## config.mk

```make
export PLATFORM = ihp-sg13g2
export DESIGN_NAME = rnd_harvest_bank
export DESIGN_NICKNAME = d
export VERILOG_FILES = /design/src/rtl/rnd_harvest_bank.sv
export SDC_FILE = /design/constraint.sdc
export NUM_CORES = 2
export LEC_CHECK = 0
export ABC_AREA = 1
export BUFFER_PORTS_ARGS = -buffer_cell sg13g2_buf_2
export CELL_PAD_IN_SITES_DETAIL_PLACEMENT = 2
export CELL_PAD_IN_SITES_GLOBAL_PLACEMENT = 2
export CORE_MARGIN = 30
export CORE_UTILIZATION = 42
export DETAILED_ROUTE_END_ITERATION = 16
export MAX_ROUTING_LAYER = Metal4
export PLACE_DENSITY = 0.9
export SYNTH_ARGS = -nofsm -noshare
export SYNTH_HDL_FRONTEND = slang
export SYNTH_SLANG_ARGS = --single-unit
```

## constraint.sdc

```tcl
create_clock -name clk -period 1.5 [get_ports clk]
set_clock_uncertainty 0.1 [all_clocks]
set_input_delay 0.15 -clock clk [delete_from_list [all_inputs] [get_ports clk]]
set_output_delay 0.15 -clock clk [all_outputs]
set_load 0.1 [all_outputs]
```

## src/rtl/rnd_harvest_bank.sv

```systemverilog
// rnd_harvest_bank: bank of gated entropy sources; one channel per request is synchronised,
// XOR-folded over SAMPLES clocks and returned. Optional whitening LFSR: RND_LFSR_WHITEN_EN.

// Clocked stand-in for the gated oscillator source: advances only while G is low.
module funky_rnd_n #(
   parameter int unsigned  N    = 16,
   parameter logic [N-1:0] STEP = N'(1)
) (
   input  logic         clk,
   input  logic         rst_n,
   input  logic         G,
   output logic [N-1:0] R
);
   logic [N-1:0] s_q;

   always_ff @(posedge clk or negedge rst_n) begin
      if (!rst_n)  s_q <= STEP;
      else if (!G) s_q <= s_q + (STEP | N'(1));
   end

   assign R = s_q ^ (s_q >> 1);
endmodule

module rnd_harvest_bank #(
   parameter int unsigned      CHANNELS  = 40,
   parameter int unsigned      WIDTH     = 16,
   parameter int unsigned      SAMPLES   = 4,
   parameter int unsigned      ADDR_W    = (CHANNELS > 1) ? $clog2(CHANNELS) : 1,
   parameter logic [WIDTH-1:0] LFSR_TAPS = WIDTH'(16'hB400),
   parameter logic [WIDTH-1:0] LFSR_SEED = WIDTH'(16'hACE1)
) (
   input  logic              clk,
   input  logic              rst_n,
   input  logic              start,
   input  logic [ADDR_W-1:0] chan,
   output logic              busy,
   output logic              valid,
   output logic [WIDTH-1:0]  data,
   output logic              stuck,
   output logic              err
);
   localparam int unsigned CNT_W = (SAMPLES > 2) ? $clog2(SAMPLES) : 1;

   typedef enum logic [1:0] {S_IDLE, S_WARM, S_COLLECT, S_DONE} state_e;

   if ((SAMPLES < 2) || (LFSR_SEED == '0) || (LFSR_TAPS == '0)) begin : g_cfg_invalid
      $error("rnd_harvest_bank: SAMPLES must be >= 2 and LFSR taps/seed nonzero");
   end

   state_e            state_q, state_d;
   logic [ADDR_W-1:0] chan_q, chan_d;
   logic [CNT_W-1:0]  cnt_q, cnt_d;
   logic [WIDTH-1:0]  acc_q, acc_d, acc_next;
   logic [WIDTH-1:0]  prev_q, prev_d;
   logic              cmp_ok_q, cmp_ok_d;
   logic [WIDTH-1:0]  data_q, data_d;
   logic              stuck_q, stuck_d;
   logic              err_q, err_d;
   logic [WIDTH-1:0]  sync1_q, sync2_q;
   logic [WIDTH-1:0]  src_r [CHANNELS];
   logic              src_gate;
   logic              chan_ok;

   // Sources only run while a word is in flight, so the idle bank stays quiet.
   assign src_gate = (state_q == S_IDLE) || (state_q == S_DONE);

   for (genvar gi = 0; gi < int'(CHANNELS); gi++) begin : rnd_blocks
      funky_rnd_n #(
         .N    (WIDTH),
         .STEP (WIDTH'(32'h9E37_79B9 * (gi + 1)))
      ) rnd_bank (
         .clk   (clk),
         .rst_n (rst_n),
         .G     (src_gate),
         .R     (src_r[gi])
      );
   end

   assign chan_ok  = (32'(chan) < CHANNELS);
   assign acc_next = {acc_q[WIDTH-2:0], acc_q[WIDTH-1]} ^ sync2_q;

`ifdef RND_LFSR_WHITEN_EN
   logic [WIDTH-1:0] lfsr_q, lfsr_d, lfsr_step;
   assign lfsr_step = lfsr_q[0] ? ((lfsr_q >> 1) ^ LFSR_TAPS) : (lfsr_q >> 1);
`endif

   always_comb begin
      state_d  = state_q;
      chan_d   = chan_q;
      cnt_d    = cnt_q;
      acc_d    = acc_q;
      prev_d   = prev_q;
      cmp_ok_d = cmp_ok_q;
      data_d   = data_q;
      stuck_d  = stuck_q;
      err_d    = 1'b0;
`ifdef RND_LFSR_WHITEN_EN
      lfsr_d   = lfsr_q;
`endif
      case (state_q)
         S_IDLE, S_DONE: begin
            if (start) begin
               if (chan_ok) begin
                  state_d  = S_WARM;
                  chan_d   = chan;
                  cnt_d    = '0;
                  acc_d    = '0;
                  cmp_ok_d = 1'b1;
               end else begin
                  err_d = 1'b1;
               end
            end
         end
         S_WARM: begin
            cnt_d = cnt_q + CNT_W'(1);
            if (cnt_q == CNT_W'(1)) begin
               state_d = S_COLLECT;
               cnt_d   = '0;
            end
         end
         S_COLLECT: begin
            acc_d  = acc_next;
            prev_d = sync2_q;
            cnt_d  = cnt_q + CNT_W'(1);
            // The first sample has no predecessor; it only seeds prev.
            if ((cnt_q != '0) && (sync2_q != prev_q)) cmp_ok_d = 1'b0;
`ifdef RND_LFSR_WHITEN_EN
            lfsr_d = lfsr_step;
`endif
            if (cnt_q == CNT_W'(SAMPLES - 1)) begin
               state_d = S_DONE;
               stuck_d = cmp_ok_d;
`ifdef RND_LFSR_WHITEN_EN
               data_d  = acc_next ^ lfsr_step;
`else
               data_d  = acc_next;
`endif
            end
         end
         default: state_d = S_IDLE;
      endcase
   end

   always_ff @(posedge clk or negedge rst_n) begin
      if (!rst_n) begin
         state_q  <= S_IDLE;
         chan_q   <= '0;
         cnt_q    <= '0;
         acc_q    <= '0;
         prev_q   <= '0;
         cmp_ok_q <= 1'b1;
         data_q   <= '0;
         stuck_q  <= 1'b0;
         err_q    <= 1'b0;
         sync1_q  <= '0;
         sync2_q  <= '0;
`ifdef RND_LFSR_WHITEN_EN
         lfsr_q   <= LFSR_SEED;
`endif
      end else begin
         state_q  <= state_d;
         chan_q   <= chan_d;
         cnt_q    <= cnt_d;
         acc_q    <= acc_d;
         prev_q   <= prev_d;
         cmp_ok_q <= cmp_ok_d;
         data_q   <= data_d;
         stuck_q  <= stuck_d;
         err_q    <= err_d;
         sync1_q  <= src_r[chan_q];
         sync2_q  <= sync1_q;
`ifdef RND_LFSR_WHITEN_EN
         lfsr_q   <= lfsr_d;
`endif
      end
   end

   assign busy  = (state_q == S_WARM) || (state_q == S_COLLECT);
   assign valid = (state_q == S_DONE);
   assign data  = data_q;
   assign stuck = stuck_q;
   assign err   = err_q;
endmodule

```

==> results.sh <==
export IMPL_synth_area_per_cell_sq_um=14.50
export IMPL_path_max_fanout=8
export IMPL_finalHoldViolations=0
export IMPL_numPortBuffers=28
export IMPL_dr_first_iter_drc_count=5333
export IMPL_tns_ns=-19.71
export IMPL_antenna_found_initial=0
export IMPL_die_x_um=507.3
export IMPL_path_clk_slew_ns=0.03
export IMPL_rsz0062_at_grt="true"
export IMPL_clk_path_buf_depth=3
export IMPL_seq_area_frac_synth_pct=42.73
export IMPL_preCtsSetupSlack_ns=-0.3501
export IMPL_die_area_sq_mm=0.2574
export IMPL_rows=118
export IMPL_worst_pin_slew_ns=0.4055
export IMPL_vias=49636
export IMPL_violations="max-fanout violations, negative setup slack"
export IMPL_finalInstanceArea_sq_mm=0.09833
export IMPL_wire_per_inst_um=50.78
export IMPL_setup_slack_ns=-0.4480
export IMPL_fillers=12345
export IMPL_clk_latency_ns=0.39
export IMPL_boundaryPins=29
export IMPL_worst_setup_path_type="flip-flop to flip-flop"
export IMPL_yosys_warnings=1
export IMPL_synth_compound_area_share_pct=6.761
export IMPL_critPathRequiredTime_ns=1.64
export IMPL_place_area_sq_mm=0.08524
export IMPL_initial_core_util_pct=42.16
export IMPL_grt_overflow_total=0
export IMPL_slew_headroom_pct=83.83
export IMPL_drt_pass1_iterations=5
export IMPL_grt_pass1_wl_um=400300
export IMPL_synthToLayoutAreaGrowth_pct=17.01
export IMPL_layout_nets=6384
export IMPL_drtAntennaViolNets=0
export IMPL_place_hpwl_um=157200
export IMPL_outcome="finished with violations"
export IMPL_cts_buffers=109
export IMPL_period_needed_ns=1.948
export IMPL_grt_usage_pct=18.54
export IMPL_crit_path_start_kind="flip-flop"
export IMPL_synth_xor_area_share_pct=13.47
export IMPL_synth_comb_area_leader="simple AND/OR/NAND/NOR gates"
export IMPL_syn_inst=5796
export IMPL_yosys_register_bits=733
export IMPL_post_route_drc_count=0
export IMPL_cts_tree="done"
export IMPL_rrSetupSlack_ns=-0.45
export IMPL_synthMuxAreaShare_pct=0.8658
export IMPL_fmax_ghz=0.5133
export IMPL_final_common_cell="nand2_1"
export IMPL_drive_above_1_share_pct=19.03
export IMPL_min_delay_path_class="flip-flop to flip-flop"
export IMPL_synthSimpleGateAreaFrac_pct=24.72
export IMPL_cp_arrival_ns=2.09
export IMPL_yosysUniqueCellTypes=37
export IMPL_grt_pass1_vias=45387
export IMPL_clk_root_buffer_cell="buf_16"
export IMPL_grt_max_degree=17
export IMPL_drv_cap=0
export IMPL_setup_viol=216
export IMPL_final_max_slew_viol_count=0
export IMPL_antenna_cells=0
export IMPL_gp_congestion=0.5756
export IMPL_chipHeight_um=507.3
export IMPL_critPathCaptureType="flip-flop"
export IMPL_clock_sinks=733
export IMPL_drv_fanout=1
export IMPL_syn_nets=5805
export IMPL_h_tree_depth=4
export IMPL_final_cell_mix="944 x nand2_1, 698 x nand3_1, 674 x buf_1, 653 x dfrbpq_1, 588 x xnor2_1"
export IMPL_coreArea_sq_mm=0.1993
export IMPL_finalCritPeriodShare_pct=129.9
export IMPL_wirelength_um=323900
export IMPL_num_tap_cells=0
export IMPL_syn_cell_area_sq_mm=0.08403
export IMPL_viasPerCell=7.782
==> state kept, by name (all words and copies together) (netlist names) <==
signal and cells:
state_q 2, chan_q 6, err 1, rnd_blocks.rnd_bank.s_q 640, prev_q 16, sync1_q 16
stuck 1, sync2_q 16, acc_q 16, data 16, cmp_ok_q 1, cnt_q 2
==> through the flow <==
step	hold WS (ns)	std cells	util, %
2_1_floorplan	0.08358	5796	-
3_3_place_gp	0.09498	5909	42.75
3_5_place_dp	0.08830	5912	42.76
4_1_cts	0.05755	6118	46.42
5_1_grt	0.09315	6378	49.33
6_report	0.1095	6378	49.33
==> synth_stat cells (all sizes together) <==
library cell	count	area (sq um)
nor3	32	319.3
a221oi	2	29.03
nand2b	125	1259
nand3b	21	266.7
a21o	4	50.80
buf	723	7283
dfrbpq	733	35910
nor2b	94	867.3
xnor2	588	8535
nand4	28	304.8
or2	11	99.79
a22oi	29	314.6
nand2	1214	9206
o21ai	260	2359
xor2	192	2787
inv	425	2339
nor2	230	1789
and2	12	108.9
and3	10	127.0
nor4	5	65.32
mux2	40	727.6
or3	2	25.40
a21oi	318	2928
nand3	698	6332
==> critical path, stage by stage (launching register included) <==
cell and delay (ns):
dfrbpq_2 0.21, buf_8 0.10, buf_16 0.08, buf_16 0.07, buf_2 0.11, buf_8 0.11
o21ai_1 0.06, nand2_1 0.14, nand3_1 0.08, nand3_1 0.12, nand3_1 0.11, buf_4 0.13
nand3_1 0.21, nand2_1 0.14
==> cell type report <==
type | count | area (sq um) | area share [%]
inverters | 425 | 2464 | 2.506
flip-flops and latches | 733 | 36050 | 36.67
multi-input cells | 3915 | 39630 | 40.31
repair buffers | 1191 | 15030 | 15.28
clock buffers | 114 | 5149 | 5.237
==> logic make-up (layout without fill, tap and decap cells) <==
| family | Yosys count | count (layout) |
|---|---|---|
| XOR/XNOR | 780 | 780 |
| buffers and inverters | 1148 | 1730 |
| AND/OR/NAND/NOR | 2482 | 2482 |
| AO/OA/AOI/OAI | 613 | 613 |
| multiplexers | 40 | 40 |
| flip-flops | 733 | 733 |
==> metal layers <==
layer   vias to the layer above  global-route usage (%)  wire [um]
Metal1                    19884                       -          -
Metal3                     4315                   16.10     106100
Metal5                        -                       -          0
Metal4                        0                   2.289      50410
Metal2                    25437                   37.83     167400
==> timing repair <==
item                       in CTS  in global routing
setup buffers                  93                272
resized for setup             258                608
cloned                          0                  0
hold endpoints to repair        7                  1
setup endpoints to repair     317                508
hold buffers                    8                  1
pin swaps                      87                213
==> worst paths after layout <==
path | cells after the start | end | start
worst max-delay path | 13 | sync1_q[7] | chan_q[0]
worst min-delay path | 0 | sync2_q[15] | sync1_q[15]
worst max register to register | 13 | sync1_q[7] | chan_q[0]
worst min register to register | 0 | sync2_q[15] | sync1_q[15]
max in group asynchronous | 6 | rnd_blocks[22].rnd_bank.s_q[13] | rst_n
min in group asynchronous | 3 | rnd_blocks[17].rnd_bank.s_q[2] | rst_n
Power is left out: the tool's default activity adds up to more than one toggle a clock period on the data nets, which glitch-free logic cannot reach.
